The PDK used here is IHP SG13G2 with a modified .lib file: the timing, capacitance and power values were changed, while the .lef, .gds and wire RC files are unchanged. All results below are for the modified .lib, and differ from what the original PDK gives.

===== config.mk =====
export PLATFORM = ihp-sg13g2
export DESIGN_NAME = mem_arbiter_flat
export DESIGN_NICKNAME = d
export VERILOG_FILES = /design/src/rtl/mem_arbiter_if.sv /design/src/rtl/mem_arbiter.sv /design/src/flat_wrapper.sv
export SDC_FILE = /design/constraint.sdc
export NUM_CORES = 1
export LEC_CHECK = 0
export BUFFER_PORTS_ARGS = -buffer_cell sg13g2_buf_2
export CELL_PAD_IN_SITES_DETAIL_PLACEMENT = 1
export CELL_PAD_IN_SITES_GLOBAL_PLACEMENT = 2
export CORE_AREA = 18 18 131 134
export CTS_CLUSTER_DIAMETER = 100
export DETAILED_ROUTE_END_ITERATION = 12
export DIE_AREA = 0 0 149 152
export LIB_FILES = /design/modified/sg13g2_stdcell_typ_1p20V_25C.lib
export PLACE_DENSITY = 0.95
export SLEW_MARGIN = 20
export SYNTH_ARGS = -nofsm -noshare
export SYNTH_HDL_FRONTEND = slang
export SYNTH_SLANG_ARGS = --single-unit

===== constraint.sdc =====
create_clock -name clk -period 1.2 [get_ports clk]
set_input_delay 0 -clock clk [delete_from_list [all_inputs] [get_ports clk]]
set_output_delay 0 -clock clk [all_outputs]
set_load 0.01 [all_outputs]

===== src/rtl/mem_arbiter_if.sv =====
// Bus bundle between the two requesters, the memory and the arbiter.
// The arbiter takes the slave view; the requesters and memory take the master view.
interface mem_arbiter_if #(
  parameter int ADDR_W = 8,
  parameter int DATA_W = 16
) ();
  // Requester 0 (fetch / load-store unit)
  logic              m0_req;
  logic              m0_we;
  logic [ADDR_W-1:0] m0_addr;
  logic [DATA_W-1:0] m0_wdata;
  logic              m0_gnt;
  logic              m0_rsp_valid;

  // Requester 1 (debug / DMA loader)
  logic              m1_req;
  logic              m1_we;
  logic [ADDR_W-1:0] m1_addr;
  logic [DATA_W-1:0] m1_wdata;
  logic              m1_gnt;
  logic              m1_rsp_valid;

  // Shared read response
  logic [DATA_W-1:0] rsp_rdata;

  // Memory side
  logic [ADDR_W-1:0] mem_addr;
  logic [DATA_W-1:0] mem_wdata;
  logic              mem_re;
  logic              mem_we;
  logic [DATA_W-1:0] mem_rdata;

  // Status
  logic              busy;

  modport slave (
    input  m0_req, m0_we, m0_addr, m0_wdata,
    input  m1_req, m1_we, m1_addr, m1_wdata,
    input  mem_rdata,
    output m0_gnt, m0_rsp_valid,
    output m1_gnt, m1_rsp_valid,
    output rsp_rdata,
    output mem_addr, mem_wdata, mem_re, mem_we,
    output busy
  );

  modport master (
    output m0_req, m0_we, m0_addr, m0_wdata,
    output m1_req, m1_we, m1_addr, m1_wdata,
    output mem_rdata,
    input  m0_gnt, m0_rsp_valid,
    input  m1_gnt, m1_rsp_valid,
    input  rsp_rdata,
    input  mem_addr, mem_wdata, mem_re, mem_we,
    input  busy
  );
endinterface


===== src/rtl/mem_arbiter.sv =====
// Two-requester round-robin arbiter and sequencer for a single-port
// synchronous memory with a 1-cycle registered read. One access is in
// flight at a time: grant (IDLE) -> ISSUE -> CAPTURE -> response in IDLE,
// giving one access every 3 cycles and a grant-to-response latency of 3.
module mem_arbiter #(
  parameter int ADDR_W = 8,
  parameter int DATA_W = 16
) (
  input  logic         clk,
  input  logic         rst_n,
  mem_arbiter_if.slave bus
);

  typedef enum logic [1:0] {
    S_IDLE    = 2'd0,
    S_ISSUE   = 2'd1,
    S_CAPTURE = 2'd2
  } state_t;

  state_t            r_state;
  state_t            w_state_nxt;

  // Arbitration bookkeeping
  logic              r_last_grant;   // index of the most recently granted requester
  logic              r_owner;        // requester that owns the in-flight access
  logic              r_is_read;      // in-flight access is a read

  // Memory-side registers
  logic [ADDR_W-1:0] r_mem_addr;
  logic [DATA_W-1:0] r_mem_wdata;
  logic              r_mem_re;
  logic              r_mem_we;

  // Response registers
  logic [DATA_W-1:0] r_rsp_rdata;
  logic              r_rsp_valid0;
  logic              r_rsp_valid1;

  // Combinational arbitration / FSM outputs
  logic              w_gnt0;
  logic              w_gnt1;
  logic              w_grant;
  logic              w_gnt_idx;
  logic              w_capture;
  logic              w_busy;

  // Selected request fields of the winning requester
  logic              w_sel_we;
  logic [ADDR_W-1:0] w_sel_addr;
  logic [DATA_W-1:0] w_sel_wdata;

  // Round-robin grant: only in IDLE; on a tie the requester that was not
  // granted last time wins, so two busy requesters alternate.
  always_comb begin
    w_gnt0 = 1'b0;
    w_gnt1 = 1'b0;
    if (r_state == S_IDLE) begin
      w_gnt0 = bus.m0_req & (~bus.m1_req |  r_last_grant);
      w_gnt1 = bus.m1_req & (~bus.m0_req | ~r_last_grant);
    end
  end

  assign w_grant   = w_gnt0 | w_gnt1;
  assign w_gnt_idx = w_gnt1;

  // Mux the winning requester's fields; only meaningful when w_grant is high.
  always_comb begin
    w_sel_we    = bus.m0_we;
    w_sel_addr  = bus.m0_addr;
    w_sel_wdata = bus.m0_wdata;
    if (w_gnt_idx) begin
      w_sel_we    = bus.m1_we;
      w_sel_addr  = bus.m1_addr;
      w_sel_wdata = bus.m1_wdata;
    end
  end

  // FSM state register.
  always_ff @(posedge clk or negedge rst_n) begin
    if (!rst_n) begin
      r_state <= S_IDLE;
    end else begin
      r_state <= w_state_nxt;
    end
  end

  // FSM next state and per-state decodes; only leaving IDLE needs a grant.
  always_comb begin
    w_state_nxt = r_state;
    w_capture   = 1'b0;
    w_busy      = 1'b1;
    case (r_state)
      S_IDLE: begin
        w_busy = 1'b0;
        if (w_grant) begin
          w_state_nxt = S_ISSUE;
        end
      end
      S_ISSUE: begin
        w_state_nxt = S_CAPTURE;
      end
      S_CAPTURE: begin
        w_capture   = 1'b1;
        w_state_nxt = S_IDLE;
      end
      default: begin
        w_busy      = 1'b0;
        w_state_nxt = S_IDLE;
      end
    endcase
  end

  // Arbitration bookkeeping, captured on the grant edge.
  always_ff @(posedge clk or negedge rst_n) begin
    if (!rst_n) begin
      r_last_grant <= 1'b1;
      r_owner      <= 1'b0;
      r_is_read    <= 1'b0;
    end else if (w_grant) begin
      r_last_grant <= w_gnt_idx;
      r_owner      <= w_gnt_idx;
      r_is_read    <= ~w_sel_we;
    end
  end

  // Memory command registers: enables are high only during ISSUE, while
  // address and write data hold their last values between accesses.
  always_ff @(posedge clk or negedge rst_n) begin
    if (!rst_n) begin
      r_mem_addr  <= '0;
      r_mem_wdata <= '0;
      r_mem_re    <= 1'b0;
      r_mem_we    <= 1'b0;
    end else begin
      r_mem_re <= w_grant & ~w_sel_we;
      r_mem_we <= w_grant &  w_sel_we;
      if (w_grant) begin
        r_mem_addr  <= w_sel_addr;
        r_mem_wdata <= w_sel_wdata;
      end
    end
  end

  // Response: capture read data at the end of CAPTURE and pulse the owner's
  // valid for the following (IDLE) cycle; writes leave the read data alone.
  always_ff @(posedge clk or negedge rst_n) begin
    if (!rst_n) begin
      r_rsp_rdata  <= '0;
      r_rsp_valid0 <= 1'b0;
      r_rsp_valid1 <= 1'b0;
    end else begin
      r_rsp_valid0 <= w_capture & ~r_owner;
      r_rsp_valid1 <= w_capture &  r_owner;
      if (w_capture && r_is_read) begin
        r_rsp_rdata <= bus.mem_rdata;
      end
    end
  end

  assign bus.m0_gnt       = w_gnt0;
  assign bus.m1_gnt       = w_gnt1;
  assign bus.m0_rsp_valid = r_rsp_valid0;
  assign bus.m1_rsp_valid = r_rsp_valid1;
  assign bus.rsp_rdata    = r_rsp_rdata;
  assign bus.mem_addr     = r_mem_addr;
  assign bus.mem_wdata    = r_mem_wdata;
  assign bus.mem_re       = r_mem_re;
  assign bus.mem_we       = r_mem_we;
  assign bus.busy         = w_busy;

endmodule


===== src/flat_wrapper.sv =====
// flat-port wrapper written by rule: the top's interface ports become plain ports
module mem_arbiter_flat 
#(
  parameter int ADDR_W = 8,
  parameter int DATA_W = 16
)
  (clk, rst_n, bus_m0_req, bus_m0_we, bus_m0_addr, bus_m0_wdata, bus_m1_req, bus_m1_we, bus_m1_addr, bus_m1_wdata, bus_mem_rdata, bus_m0_gnt, bus_m0_rsp_valid, bus_m1_gnt, bus_m1_rsp_valid, bus_rsp_rdata, bus_mem_addr, bus_mem_wdata, bus_mem_re, bus_mem_we, bus_busy);
  mem_arbiter_if #(.ADDR_W(ADDR_W), .DATA_W(DATA_W)) bus_i ();
  input  logic clk;
  input  logic rst_n;
  input wire logic [$bits(bus_i.m0_req)-1:0] bus_m0_req;
  input wire logic [$bits(bus_i.m0_we)-1:0] bus_m0_we;
  input wire logic [$bits(bus_i.m0_addr)-1:0] bus_m0_addr;
  input wire logic [$bits(bus_i.m0_wdata)-1:0] bus_m0_wdata;
  input wire logic [$bits(bus_i.m1_req)-1:0] bus_m1_req;
  input wire logic [$bits(bus_i.m1_we)-1:0] bus_m1_we;
  input wire logic [$bits(bus_i.m1_addr)-1:0] bus_m1_addr;
  input wire logic [$bits(bus_i.m1_wdata)-1:0] bus_m1_wdata;
  input wire logic [$bits(bus_i.mem_rdata)-1:0] bus_mem_rdata;
  output wire logic [$bits(bus_i.m0_gnt)-1:0] bus_m0_gnt;
  output wire logic [$bits(bus_i.m0_rsp_valid)-1:0] bus_m0_rsp_valid;
  output wire logic [$bits(bus_i.m1_gnt)-1:0] bus_m1_gnt;
  output wire logic [$bits(bus_i.m1_rsp_valid)-1:0] bus_m1_rsp_valid;
  output wire logic [$bits(bus_i.rsp_rdata)-1:0] bus_rsp_rdata;
  output wire logic [$bits(bus_i.mem_addr)-1:0] bus_mem_addr;
  output wire logic [$bits(bus_i.mem_wdata)-1:0] bus_mem_wdata;
  output wire logic [$bits(bus_i.mem_re)-1:0] bus_mem_re;
  output wire logic [$bits(bus_i.mem_we)-1:0] bus_mem_we;
  output wire logic [$bits(bus_i.busy)-1:0] bus_busy;
  assign bus_i.m0_req = bus_m0_req;
  assign bus_i.m0_we = bus_m0_we;
  assign bus_i.m0_addr = bus_m0_addr;
  assign bus_i.m0_wdata = bus_m0_wdata;
  assign bus_i.m1_req = bus_m1_req;
  assign bus_i.m1_we = bus_m1_we;
  assign bus_i.m1_addr = bus_m1_addr;
  assign bus_i.m1_wdata = bus_m1_wdata;
  assign bus_i.mem_rdata = bus_mem_rdata;
  assign bus_m0_gnt = bus_i.m0_gnt;
  assign bus_m0_rsp_valid = bus_i.m0_rsp_valid;
  assign bus_m1_gnt = bus_i.m1_gnt;
  assign bus_m1_rsp_valid = bus_i.m1_rsp_valid;
  assign bus_rsp_rdata = bus_i.rsp_rdata;
  assign bus_mem_addr = bus_i.mem_addr;
  assign bus_mem_wdata = bus_i.mem_wdata;
  assign bus_mem_re = bus_i.mem_re;
  assign bus_mem_we = bus_i.mem_we;
  assign bus_busy = bus_i.busy;
  mem_arbiter #(.ADDR_W(ADDR_W), .DATA_W(DATA_W)) u_core (.clk(clk), .rst_n(rst_n), .bus(bus_i));
endmodule

===== ihp-sg13g2_excerpts/config.mk =====
# Excerpt of ihp-sg13g2/config.mk
# The design's config.mk overrides what is set with ?=.
export DONT_USE_CELLS += \
sg13g2_lgcp_1 \
sg13g2_sighold \
sg13g2_slgcp_1 \
sg13g2_dfrbp_2
export IO_PLACER_V ?= Metal2
export IO_PLACER_H ?= Metal3
export MIN_ROUTING_LAYER    ?= Metal2
export MAX_ROUTING_LAYER    ?= Metal5

===== ihp-sg13g2_excerpts/tech.lef =====
# Excerpt of ihp-sg13g2/lef/sg13g2_tech.lef
LAYER Metal2
  TYPE ROUTING ;
  DIRECTION VERTICAL ;
  PITCH 0.48 ;
  WIDTH 0.20 ;
END Metal2
LAYER Metal3
  TYPE ROUTING ;
  DIRECTION HORIZONTAL ;
  PITCH 0.42 ;
  WIDTH 0.20 ;
END Metal3
LAYER Metal4
  TYPE ROUTING ;
  DIRECTION VERTICAL ;
  PITCH 0.48 ;
  WIDTH 0.20 ;
END Metal4
LAYER Metal5
  TYPE ROUTING ;
  DIRECTION HORIZONTAL ;
  PITCH 0.42 ;
  WIDTH 0.20 ;
END Metal5
# Excerpt of ihp-sg13g2/lef/sg13g2_stdcell.lef
SITE CoreSite
  CLASS CORE ;
  SIZE 0.48 BY 3.78 ;
END CoreSite

===== ihp-sg13g2_excerpts/setRC.tcl =====
# Excerpt of ihp-sg13g2/setRC.tcl
# kohm/um and pF/um, for estimates until the routed wires are extracted.
set_layer_rc -layer Metal2 -resistance 2.53519E-03 -capacitance 1.69121E-04
set_layer_rc -layer Metal3 -resistance 1.54329E-03 -capacitance 1.82832E-04
set_layer_rc -layer Metal4 -resistance 6.31424E-04 -capacitance 1.66454E-04
set_layer_rc -layer Metal5 -resistance 6.84051E-04 -capacitance 8.57431E-05
set_wire_rc -signal -resistance 2.07259E-03 -capacitance 1.73072E-04
set_wire_rc -clock -resistance 2.48603E-03 -capacitance 1.44812E-04

===== ihp-sg13g2_excerpts/modified/cells.lib =====
/* Modified .lib (not the original IHP SG13G2 values) */
/* An excerpt, not the whole library; the values are the modified ones that the flow read. Cells:
   for some kinds of gate, the type with the most total area after synthesis. It also covers part of
   the worst setup path after layout. Some of that path's arcs have their delay table, with only the
   index points near the path's slews and loads. Where several tables fit an arc's edges, the
   slowest sets its delay; tables that set no delay on this path are left out. Further tables are
   examples, with their first few index points only. Other cells, attributes and tables are omitted.
   */
/* /design/modified/sg13g2_stdcell_typ_1p20V_25C.lib (modified) */
library (sg13g2_stdcell_typ_1p20V_25C) {
  delay_model : table_lookup;
  capacitive_load_unit (1,pf);
  leakage_power_unit : "1pW";
  time_unit : "1ns";
  voltage_unit : "1V";
  nom_voltage : 1.2;
  power_lut_template (POWER_7x7ds1) {
    variable_1 : input_transition_time;
    variable_2 : total_output_net_capacitance;
  }
  lu_table_template (TIMING_DELAY_7x7ds1) {
    variable_1 : input_net_transition;
    variable_2 : total_output_net_capacitance;
  }
  power_lut_template (passive_POWER_7x1ds1) {
    variable_1 : input_transition_time;
  }
  cell (sg13g2_a22oi_1) {
    area : 10.8486;
    cell_leakage_power : 56.9346;
    pin (Y) {
      direction : "output";
      function : "!((A1*A2)+(B1*B2))";
      timing () {
        related_pin : "B2";
        timing_sense : negative_unate;
        timing_type : combinational;
        when : "(A1 * !A2)";
        cell_rise (TIMING_DELAY_7x7ds1) {
          index_1 ("0.0186, 0.0966");
          index_2 ("0.001, 0.0234, 0.039");
          values ( \
            "0.0469217, 0.17404, 0.260484", \
            "0.0736496, 0.207987, 0.294766" \
          );
        }
      }
      internal_power () {
        related_pin : "B2";
        rise_power (POWER_7x7ds1) {
          index_1 ("0.0186, 0.0966, 0.174");
          index_2 ("0.001, 0.0234");
          values ( \
            "0.0025071, 0.00274384", \
            "0.00225054, 0.00252477", \
            "0.00230132, 0.00250596" \
          );
        }
      }
    }
    pin (A1) {
      direction : "input";
      capacitance : 0.00291739;
      rise_capacitance : 0.00289574;
      fall_capacitance : 0.00293905;
    }
    pin (A2) {
      direction : "input";
      capacitance : 0.00290995;
      rise_capacitance : 0.00295824;
      fall_capacitance : 0.00286167;
    }
    pin (B1) {
      direction : "input";
      capacitance : 0.0028556;
      rise_capacitance : 0.00298455;
      fall_capacitance : 0.00272666;
    }
    pin (B2) {
      direction : "input";
      capacitance : 0.00283447;
      rise_capacitance : 0.00289406;
      fall_capacitance : 0.00277488;
    }
  }
  cell (sg13g2_and2_1) {
    area : 9.072;
    cell_leakage_power : 64.6767;
    pin (X) {
      direction : "output";
      function : "(A*B)";
      timing () {
        related_pin : "A";
        timing_sense : positive_unate;
        timing_type : combinational;
        cell_rise (TIMING_DELAY_7x7ds1) {
          index_1 ("0.0186, 0.0966, 0.174");
          index_2 ("0.001, 0.0234, 0.039");
          values ( \
            "0.0483972, 0.0986099, 0.130513", \
            "0.0718957, 0.122819, 0.154667", \
            "0.087316, 0.138842, 0.170855" \
          );
        }
      }
    }
    pin (A) {
      direction : "input";
      capacitance : 0.00305107;
      rise_capacitance : 0.00305324;
      fall_capacitance : 0.00304889;
    }
    pin (B) {
      direction : "input";
      capacitance : 0.00304334;
      rise_capacitance : 0.0031074;
      fall_capacitance : 0.00297929;
    }
  }
  cell (sg13g2_buf_1) {
    area : 7.2576;
    pin (X) {
      direction : "output";
      function : "A";
      timing () {
        related_pin : "A";
        timing_sense : positive_unate;
        timing_type : combinational;
        cell_rise (TIMING_DELAY_7x7ds1) {
          index_1 ("0.0186, 0.0966");
          index_2 ("0.0234, 0.039, 0.0648");
          values ( \
            "0.0968646, 0.133468, 0.193888", \
            "0.125352, 0.162015, 0.22234" \
          );
        }
      }
    }
    pin (A) {
      direction : "input";
      capacitance : 0.00235393;
      rise_capacitance : 0.00238444;
      fall_capacitance : 0.00232341;
    }
  }
  cell (sg13g2_buf_8) {
    area : 23.5872;
    cell_leakage_power : 457.175;
    pin (X) {
      direction : "output";
      function : "A";
    }
    pin (A) {
      direction : "input";
      capacitance : 0.00890841;
      rise_capacitance : 0.0090572;
      fall_capacitance : 0.00875963;
    }
  }
  cell (sg13g2_dfrbpq_1) {
    area : 48.9888;
    cell_leakage_power : 265.468;
    pin (Q) {
      direction : "output";
      function : "IQ";
      timing () {
        related_pin : "CLK";
        timing_sense : non_unate;
        timing_type : rising_edge;
        cell_fall (TIMING_DELAY_7x7ds1) {
          index_1 ("0.0186, 0.0966");
          index_2 ("0.001, 0.0234");
          values ( \
            "0.161999, 0.219574", \
            "0.201489, 0.259196" \
          );
        }
      }
    }
    pin (CLK) {
      direction : "input";
      capacitance : 0.00254811;
      rise_capacitance : 0.0027318;
      fall_capacitance : 0.00233379;
      internal_power () {
        rise_power (passive_POWER_7x1ds1) {
          index_1 ("0.0186, 0.0966, 0.174");
          values ( \
            "0.00983165, 0.00948784, 0.00951134" \
          );
        }
      }
    }
    pin (D) {
      direction : "input";
      capacitance : 0.00130605;
      rise_capacitance : 0.00129677;
      fall_capacitance : 0.00131534;
    }
    pin (RESET_B) {
      direction : "input";
      capacitance : 0.00467973;
      rise_capacitance : 0.00468886;
      fall_capacitance : 0.00467211;
    }
    ff (IQ,IQN) {
      clear : "RESET_B'";
      clocked_on : "CLK";
      next_state : "D";
    }
  }
  cell (sg13g2_inv_1) {
    area : 5.4432;
    cell_leakage_power : 30.8716;
    pin (Y) {
      direction : "output";
      function : "!(A)";
    }
    pin (A) {
      direction : "input";
      capacitance : 0.00344094;
      rise_capacitance : 0.00350304;
      fall_capacitance : 0.00337885;
    }
  }
  cell (sg13g2_inv_8) {
    area : 18.144;
    pin (Y) {
      direction : "output";
      function : "!(A)";
      timing () {
        related_pin : "A";
        timing_sense : negative_unate;
        timing_type : combinational;
        cell_rise (TIMING_DELAY_7x7ds1) {
          index_1 ("0.0966, 0.174, 0.3294");
          index_2 ("0.001, 0.1872");
          values ( \
            "0.0216357, 0.0914508", \
            "0.0263544, 0.115677", \
            "0.0317731, 0.152936" \
          );
        }
      }
    }
    pin (A) {
      direction : "input";
      capacitance : 0.0269408;
      rise_capacitance : 0.0274225;
      fall_capacitance : 0.0264592;
    }
  }
  cell (sg13g2_mux2_1) {
    area : 18.144;
    cell_leakage_power : 115.779;
    pin (X) {
      direction : "output";
      function : "(!S*A0)+(S*A1)";
      timing () {
        related_pin : "A0";
        timing_sense : positive_unate;
        timing_type : combinational;
        cell_rise (TIMING_DELAY_7x7ds1) {
          index_1 ("0.0186, 0.0966");
          index_2 ("0.001, 0.0234");
          values ( \
            "0.0723191, 0.136964", \
            "0.104828, 0.169777" \
          );
        }
      }
      internal_power () {
        related_pin : "S";
        rise_power (POWER_7x7ds1) {
          index_1 ("0.0186, 0.0966, 0.174");
          index_2 ("0.001, 0.0234, 0.039");
          values ( \
            "0.0058999, 0.00614729, 0.00616517", \
            "0.00584053, 0.00607537, 0.00611333", \
            "0.00582025, 0.00600907, 0.00604911" \
          );
        }
      }
    }
    pin (A0) {
      direction : "input";
      capacitance : 0.00247469;
      rise_capacitance : 0.00251248;
      fall_capacitance : 0.00243689;
    }
    pin (A1) {
      direction : "input";
      capacitance : 0.0025673;
      rise_capacitance : 0.00260494;
      fall_capacitance : 0.00252966;
    }
    pin (S) {
      direction : "input";
      capacitance : 0.00449478;
      rise_capacitance : 0.00453597;
      fall_capacitance : 0.00445359;
    }
  }
  cell (sg13g2_nand2_1) {
    area : 7.2576;
    cell_leakage_power : 56.8719;
    pin (Y) {
      direction : "output";
      function : "!(A*B)";
    }
    pin (A) {
      direction : "input";
      capacitance : 0.0024819;
      rise_capacitance : 0.00251777;
      fall_capacitance : 0.00244603;
    }
    pin (B) {
      direction : "input";
      capacitance : 0.00256118;
      rise_capacitance : 0.00266259;
      fall_capacitance : 0.00245977;
    }
  }
  cell (sg13g2_nand3_1) {
    area : 9.072;
    pin (Y) {
      direction : "output";
      function : "!(A*B*C)";
      timing () {
        related_pin : "C";
        timing_sense : negative_unate;
        timing_type : combinational;
        cell_fall (TIMING_DELAY_7x7ds1) {
          index_1 ("0.0186, 0.0966, 0.174");
          index_2 ("0.001, 0.0234, 0.039");
          values ( \
            "0.053722, 0.180962, 0.268316", \
            "0.0779193, 0.210337, 0.29816", \
            "0.0938957, 0.235172, 0.324151" \
          );
        }
      }
    }
    pin (A) {
      direction : "input";
      capacitance : 0.0024766;
      rise_capacitance : 0.00250754;
      fall_capacitance : 0.00244567;
    }
    pin (B) {
      direction : "input";
      capacitance : 0.00258816;
      rise_capacitance : 0.00267882;
      fall_capacitance : 0.0024975;
    }
    pin (C) {
      direction : "input";
      capacitance : 0.00256209;
      rise_capacitance : 0.00266621;
      fall_capacitance : 0.00245796;
    }
  }
  cell (sg13g2_nor2_2) {
    area : 10.8864;
    pin (Y) {
      direction : "output";
      function : "!(A+B)";
      timing () {
        related_pin : "A";
        timing_sense : negative_unate;
        timing_type : combinational;
        cell_rise (TIMING_DELAY_7x7ds1) {
          index_1 ("0.0186, 0.0966, 0.174");
          index_2 ("0.001, 0.0234, 0.039");
          values ( \
            "0.0256065, 0.069032, 0.098514", \
            "0.0407733, 0.0889837, 0.118983", \
            "0.0484838, 0.104475, 0.136224" \
          );
        }
      }
    }
    pin (A) {
      direction : "input";
      capacitance : 0.00626759;
      rise_capacitance : 0.00621821;
      fall_capacitance : 0.00631696;
    }
    pin (B) {
      direction : "input";
      capacitance : 0.00605267;
      rise_capacitance : 0.00621121;
      fall_capacitance : 0.00589411;
    }
  }
  cell (sg13g2_nor2b_1) {
    area : 9.072;
    cell_leakage_power : 87.2729;
    pin (Y) {
      direction : "output";
      function : "!(A+!B_N)";
    }
    pin (A) {
      direction : "input";
      capacitance : 0.00315736;
      rise_capacitance : 0.00323717;
      fall_capacitance : 0.00307755;
    }
    pin (B_N) {
      direction : "input";
      capacitance : 0.0024472;
      rise_capacitance : 0.00247982;
      fall_capacitance : 0.0024146;
    }
  }
  cell (sg13g2_o21ai_1) {
    area : 9.072;
    cell_leakage_power : 77.2504;
    pin (Y) {
      direction : "output";
      function : "!((A1+A2)*B1)";
      timing () {
        related_pin : "A1";
        timing_sense : negative_unate;
        timing_type : combinational;
        cell_rise (TIMING_DELAY_7x7ds1) {
          index_1 ("0.0186, 0.0966, 0.174");
          index_2 ("0.001, 0.0234, 0.039");
          values ( \
            "0.0541416, 0.181138, 0.268097", \
            "0.0772321, 0.207386, 0.294574", \
            "0.092246, 0.22985, 0.317357" \
          );
        }
      }
    }
    pin (A1) {
      direction : "input";
      capacitance : 0.0032704;
      rise_capacitance : 0.00336025;
      fall_capacitance : 0.00318055;
    }
    pin (A2) {
      direction : "input";
      capacitance : 0.00324038;
      rise_capacitance : 0.00342171;
      fall_capacitance : 0.00305905;
    }
    pin (B1) {
      direction : "input";
      capacitance : 0.00311334;
      rise_capacitance : 0.00320063;
      fall_capacitance : 0.00302605;
    }
  }
  cell (sg13g2_or2_1) {
    area : 9.072;
    cell_leakage_power : 57.4475;
    pin (X) {
      direction : "output";
      function : "(A+B)";
      timing () {
        related_pin : "A";
        timing_sense : positive_unate;
        timing_type : combinational;
        cell_rise (TIMING_DELAY_7x7ds1) {
          index_1 ("0.0186, 0.0966");
          index_2 ("0.001, 0.0234, 0.039");
          values ( \
            "0.059185, 0.128458, 0.174063", \
            "0.0982069, 0.168029, 0.21369" \
          );
        }
      }
    }
    pin (A) {
      direction : "input";
      capacitance : 0.00232062;
      rise_capacitance : 0.00231174;
      fall_capacitance : 0.0023295;
    }
    pin (B) {
      direction : "input";
      capacitance : 0.00215929;
      rise_capacitance : 0.00220802;
      fall_capacitance : 0.00211055;
    }
  }
}

(results with the modified .lib)
* Word-level counts from Yosys, hierarchy flattened
Index checks and enable logic that the tools add are counted.
** Storage, ports and cells
- Register bits :: 49
- Latch bits :: 0
- Memory bits (writable) :: 0
- Bits in read-only memories :: 0
- Logic and storage cells :: 40
- Memories kept :: 0
** Operators by class
- Add/sub/neg operators :: 0
- Multipliers :: 0
- Div/mod/pow operators :: 0
- Order comparisons :: 0
- Equal/unequal tests :: 3
- Shift-type cells :: 0
- Muxes and demuxes :: 9
- Bitwise logic cells :: 14
- Reductions and logical operators :: 3
** Operators with widths (count)
- 2-to-1 mux 16 bit :: 1
- 2-to-1 mux 8 bit :: 1
- AND 1 bit :: 6
- 2-to-1 mux 1 bit :: 5
- NOT 1 bit :: 5
- one-hot mux 2 bit (2 select lines) :: 1
- bitwise OR 1 bit :: 3
- == test 2 x 1 -> 1 bit (second input constant) :: 1
- == test 2 bit (second input constant) :: 1
- logical NOT 2 bit :: 1
- 2-to-1 mux 2 bit :: 1
- != test 2 x 1 -> 1 bit (second input constant) :: 1
- OR reduction 2 bit :: 1
- logical AND 1 bit :: 1

* Depth between registers and ports, before layout
- Word-level depth :: 7
- Gate-level depth with buffers :: 7
- Gate-level depth less buffers :: 5

* Worst setup path after synthesis
Ideal clock, no wire load.
- Path type :: flip-flop to flip-flop
- Start :: reg u_core.r_state[0]
- End :: reg u_core.r_is_read
- Arrival :: 0.638 ns
- Data required time :: 1.070 ns
- Slack :: 0.432 ns
- Stages on the path, launching flop included :: 7
- Buffers on the path :: 1
- Period minus slack after synthesis :: 0.768 ns
- Path through :: dfrbpq_1 > nor2_2 > nand3_1 > buf_4 > inv_8 > mux2_1 > o21ai_1
** On the way
- Cells in the longest elaborated chain, start to end :: 4
- Elaborated cells between the ends (all ways) :: 6
- Classes of those cells :: mux (3); bitwise (2); reduce/logical (1)
** RTL lines
- from (decl) :: line mem_arbiter.sv:20 : state_t r_state;
- from (signal assigned) :: line mem_arbiter.sv:83 : r_state <= w_state_nxt;
- logical NOT 2 bit * :: line mem_arbiter.sv:57 : if (r_state == S_IDLE) begin
- 2-to-1 mux 1 bit :: line mem_arbiter.sv:57
- 2-to-1 mux 1 bit :: line mem_arbiter.sv:71 : if (w_gnt_idx) begin
- NOT 1 bit :: line mem_arbiter.sv:122 : r_is_read <= ~w_sel_we;
- to (signal assigned) :: line mem_arbiter.sv:122
- to (decl) :: line mem_arbiter.sv:26 : logic r_is_read;
Mark *: on every way between the ends. The rest lies on a longest branch, timed or not.
A chain may end at the register's enable or synchronous reset.

* Worst setup path in the final report
- Start :: reg u_core.r_state[0]
- End :: reg u_core.r_mem_wdata[13], in the netlist u_core.bus.mem_wdata[13]
** On the way
- Cells in the longest elaborated chain, start to end :: 3
- Elaborated cells between the ends (all ways) :: 5
- Classes of those cells :: mux (3); bitwise (1); reduce/logical (1)
** RTL lines
- logical NOT 2 bit * :: line mem_arbiter.sv:57
- 2-to-1 mux 1 bit :: line mem_arbiter.sv:57
- 2-to-1 mux 16 bit or bitwise OR 1 bit (tied branches) :: line mem_arbiter.sv:71, mem_arbiter.sv:63
- to (signal assigned) :: line mem_arbiter.sv:139 : r_mem_wdata <= w_sel_wdata;
- to (decl) :: line mem_arbiter.sv:30 : logic [DATA_W-1:0] r_mem_wdata;
Marked as above.

* The excerpt's cells in the synthesized netlist
** Instances and area
- dfrbpq_1 :: count 49, area 2400.5 sq um
- mux2_1 :: count 17, area 308.4 sq um
- a22oi_1 :: count 24, area 260.4 sq um
- nand2_1 :: count 26, area 188.7 sq um
- inv_1 :: count 27, area 147.0 sq um
- buf_8 :: count 2, area 47.2 sq um
- buf_1 :: count 5, area 36.3 sq um
- and2_1 :: count 2, area 18.1 sq um
- inv_8 :: count 1, area 18.1 sq um
- nand3_1 :: count 2, area 18.1 sq um
- nor2b_1 :: count 2, area 18.1 sq um
- nor2_2 :: count 1, area 10.9 sq um
- o21ai_1 :: count 1, area 9.1 sq um
- or2_1 :: count 1, area 9.1 sq um
- types not in the excerpt (8) :: count 37, area 352.0 sq um
- all cells :: count 197, area 3842.0 sq um

* Slew, load and delay along the final worst setup path
Extracted parasitics: loads include the wires, and delays are computed at the effective capacitance, not at the whole load.
** Launch
- Path type :: flip-flop to flip-flop
- Launch clock arrival :: 0.1896 ns
** Arcs
- dfrbpq_1 :: arc CLK -> Q, edge in and out rise -> fall, input wire delay 0.0000 ns, input slew 0.0398 ns, load capacitance 0.0171 pF, arc delay 0.2140 ns, arrival at the output 0.4036 ns
- nor2_2 :: arc A -> Y, edge in and out fall -> rise, input wire delay 0.0002 ns, input slew 0.0633 ns, load capacitance 0.0113 pF, arc delay 0.0554 ns, arrival at the output 0.4592 ns
- nand3_1 :: arc C -> Y, edge in and out rise -> fall, input wire delay 0.0001 ns, input slew 0.0434 ns, load capacitance 0.0135 pF, arc delay 0.1334 ns, arrival at the output 0.5927 ns
- buf_1 :: arc A -> X, edge in and out fall -> fall, input wire delay 0.0002 ns, input slew 0.1230 ns, load capacitance 0.0378 pF, arc delay 0.1523 ns, arrival at the output 0.7452 ns
- inv_8 :: arc A -> Y, edge in and out fall -> rise, input wire delay 0.0004 ns, input slew 0.1030 ns, load capacitance 0.0303 pF, arc delay 0.0332 ns, arrival at the output 0.7788 ns
- buf_1 :: arc A -> X, edge in and out rise -> rise, input wire delay 0.0004 ns, input slew 0.0260 ns, load capacitance 0.0376 pF, arc delay 0.1325 ns, arrival at the output 0.9117 ns
- a21oi_1 :: arc A2 -> Y, edge in and out rise -> fall, input wire delay 0.0008 ns, input slew 0.1331 ns, load capacitance 0.0046 pF, arc delay 0.0950 ns, arrival at the output 1.0076 ns
- a22oi_1 :: arc B2 -> Y, edge in and out fall -> rise, input wire delay 0.0000 ns, input slew 0.0558 ns, load capacitance 0.0056 pF, arc delay 0.0862 ns, arrival at the output 1.0938 ns
** At the end point
- Arrival :: 1.0939 ns
- Data required time :: 1.2551 ns
- Slack :: 0.1612 ns

(results with the modified .lib)
==> results.md <==
* Post-synthesis cell area at 3840 sq um
* DIE AREA at ~23000 sq um
* Buffer cell driving the clock tree root: buf_4
* Cell type of the slowest stage on the worst timing path: dfrbpq_1
* Wirelength, routed at 12200 microns
* Final worst path period share at 86.6%
* Number of top-level pins at 117
* Number of hold-slack violations in the final timing report at 0
* First-pass GRT wire length at 18100 microns
* Total number of vias at 2138
* Area grow syn2layout at 60.0%
* Initial standard-cell utilization of the core at 30.2%
* Setup violators final at 0
* Register-to-register setup slack at 0.16 ns
* Net count reported at finish at 472
* CP Class: flop to flop
* Placeable Area at 12700 sq um
* Clock-pin slew of the registers on the worst-case setup and hold paths at 0.04 ns
* Startpoint kind of the worst setup timing path: flop
* Count of mapped cells out of synthesis at 197
* Global-route usage over all layers at 7.36%
* Power per cell area at 968 nW/um^2
* Sequential area share after synthesis at a little over three fifths
* Max incr delay on CP at ~0.21 ns
* Area contributors post-synth: dfrbpq_1 (62%), mux2_1 (8.0%), a22oi_1 (6.8%)
* Worst endpoint data arrival time at 1.09 ns
* Post-route minimum period at approximately 1.0 ns
* # H-tree levels at 3
* Vertical die dimension at 152 microns
* CTS Buffer Depth at 2
* Area of the multi-input gates at approximately 1100 sq um
* Pins over their fanout limit at 0
* Final HPWL from detailed placement at approximately 8500 microns
* Num rows at 30
* Result of the run: finished, final reports clean
* Chain of cells forming the critical path: nor2_2 -> nand3_1 -> buf_1 -> inv_8 -> buf_1 -> a21oi_1 -> a22oi_1
* # port buffers at 116
* Maximum achievable frequency at 963 MHz
* Pin count of the biggest net entering global routing at 9
* Number of buffers inserted during clock tree synthesis at 9
* Worst Max-Slew Pin Slew at just over 0.2 ns
* Worst hold slack after final layout at 0.00487 ns
* Clock sink count at between 40 and 50
* Insertion delay to the later sink of the worst-skew pair at 0.19 ns
* Leakage power at 176 nW
* Post-DR wirelength/cell at roughly 30 microns
* Clock Skew at about 0.0025 ns
* Library cell occupying the most area in the post-synthesis netlist: dfrbpq_1
* Unrepaired setup endpoints after global routing: false
* Number of global-route vias before repair at 2388
* Worst setup EP type: flop
* Final TNS setup at 0 ns
* Register bit count reported by yosys at 49
* Initial antenna violation count at 0
* Chip width at ~150 microns
* Tap Count at 0
* Detail Route Antenna Nets at 0
* Count of TritonRoute iterations in the first routing pass at 4
* Post-CTS sizing at 0
* Area taken by flip-flops and latches at 2400 sq um
* Final max-slew violation count at 0
* Data required, critical path at between 1 and 1.5 ns
* Filler cell count in the final layout at 859
* Synth unique cells at 22
* Synthesized netlist net count at 267
* Number of antenna cells inserted at 0
* Warnings from Yosys at 1
* Max_slew headroom at 91.8%
* Overflow left after global routing at 0
* Hold Crit Class: input pin to flop
* Critical path peak fanout at 8
* Number of violations reported at the end of detailed-routing iteration 0 at 138
* Remaining routing DRC violations at 0
* Final weighted congestion of routability-driven global placement at 0.567
* Most prevalent standard cell on the critical path: buf_1
* CTS tree: built
* Via count normalized by instance count at between 5 and 6
* Max-capacitance violation count at 0
* Worst IR drop on VDD at between 0.01 and 0.015 V
* Area share of the largest cell type after synthesis at 62.5%
* Proportion of layout cells with a drive suffix above 1 at 33.9%
* Syn avg cell area at 19.5 sq um
layout make-up:
class,count,area share (%)
inverter,28,2.69
multi-input combinational,108,18.5
timing repair buffer,206,36.6
clock buffer,16,3.16
sequential,49,39.0
final timing paths:
check	startpoint	to	cells after the start
worst min register to register	u_core.r_owner	u_core.bus.m0_rsp_valid	1
worst max-delay path	u_core.r_state[0]	u_core.bus.mem_wdata[13]	7
worst max register to register	u_core.r_state[0]	u_core.bus.mem_wdata[13]	7
max in group asynchronous	rst_n	u_core.bus.rsp_rdata[0]	4
worst min-delay path	bus_m1_addr[5]	u_core.bus.mem_addr[5]	3
min in group asynchronous	rst_n	u_core.bus.mem_wdata[11]	2
placed cells by master, fill, tap and decap left out, types with 2 or more instances in the layout:
cell,Yosys,final
buf_4,2,10
dlygate4sd3_1,0,59
nand2_1,26,26
and2_1,2,2
nand2b_1,2,2
mux2_1,17,17
dfrbpq_1,49,49
buf_2,3,124
a22oi_1,24,24
nor2b_1,2,2
nor2_1,2,2
a21oi_1,25,25
nand3_1,2,2
buf_1,5,29
inv_1,27,27
synthesized netlist by cell type (all sizes together):
cell,instances
a21o,1
a21oi,25
a22oi,24
and2,2
buf,12
dfrbpq,49
inv,28
mux2,17
nand2,27
nand2b,2
nand3,2
nor2,3
nor2b,3
o21ai,1
or2,1
registers in the layout, indices dropped and copies added, names as in the netlist:
name                     flops
u_core.bus.mem_addr          8
u_core.r_owner               1
u_core.bus.mem_wdata        16
u_core.bus.m0_rsp_valid      1
u_core.bus.rsp_rdata        16
u_core.r_last_grant          1
u_core.r_is_read             1
u_core.bus.mem_re            1
u_core.bus.m1_rsp_valid      1
u_core.bus.mem_we            1
u_core.r_state               2
routing by layer:
layer | GRT usage (%) | wire (microns) | part of all wire, %
Metal2 | 19.3 | 6890 | 56
Metal5 | 0 | 0 | 0
Metal3 | 11.0 | 5150 | 42
Metal4 | 0 | 170 | 1.4
kinds of logic after synthesis:
family / count (synthesis) / synth area share [%]
AO/OA/AOI/OAI: 51 / 13.2
buffers and inverters: 40 / 7.93
flip-flops: 49 / 62.5
multiplexers: 17 / 8.03
AND/OR/NAND/NOR: 40 / 8.31
power breakdown:
part | internal (mW) | switching (mW)
Combinational | 0.945 | 1.10
Sequential | 2.93 | 0.277
Clock | 0.337 | 0.360
Total | 4.21 | 1.74
critical path: cells and delay by family (launching register included):
| family | cells | cell delay [ns] |
|---|---|---|
| buffers and inverters | 3 | 0.31 |
| DFF | 1 | 0.21 |
| and+or+nand+nor | 2 | 0.19 |
| AOI/OAI and AO/OA | 2 | 0.19 |
per-stage QoR:
stage,worst slack (ns),util (%),area [sq um],power (mW),std cells
after floorplan,0.432,-,3840,4.19,197
after global placement,0.257,39.2,4990,5.07,332
after detailed placement,0.162,39.2,4990,5.16,332
after CTS,0.142,48.1,6130,5.97,406
after global routing,0.0618,48.3,6150,6.33,407
final,0.161,48.3,6150,5.95,407
what timing repair did:
action | 4_1_cts | 5_1_grt
hold endpoints to repair | 41 | 1
hold buffers | 58 | 1
setup buffers | 0 | 0
Power figures use the tool's default switching activity.
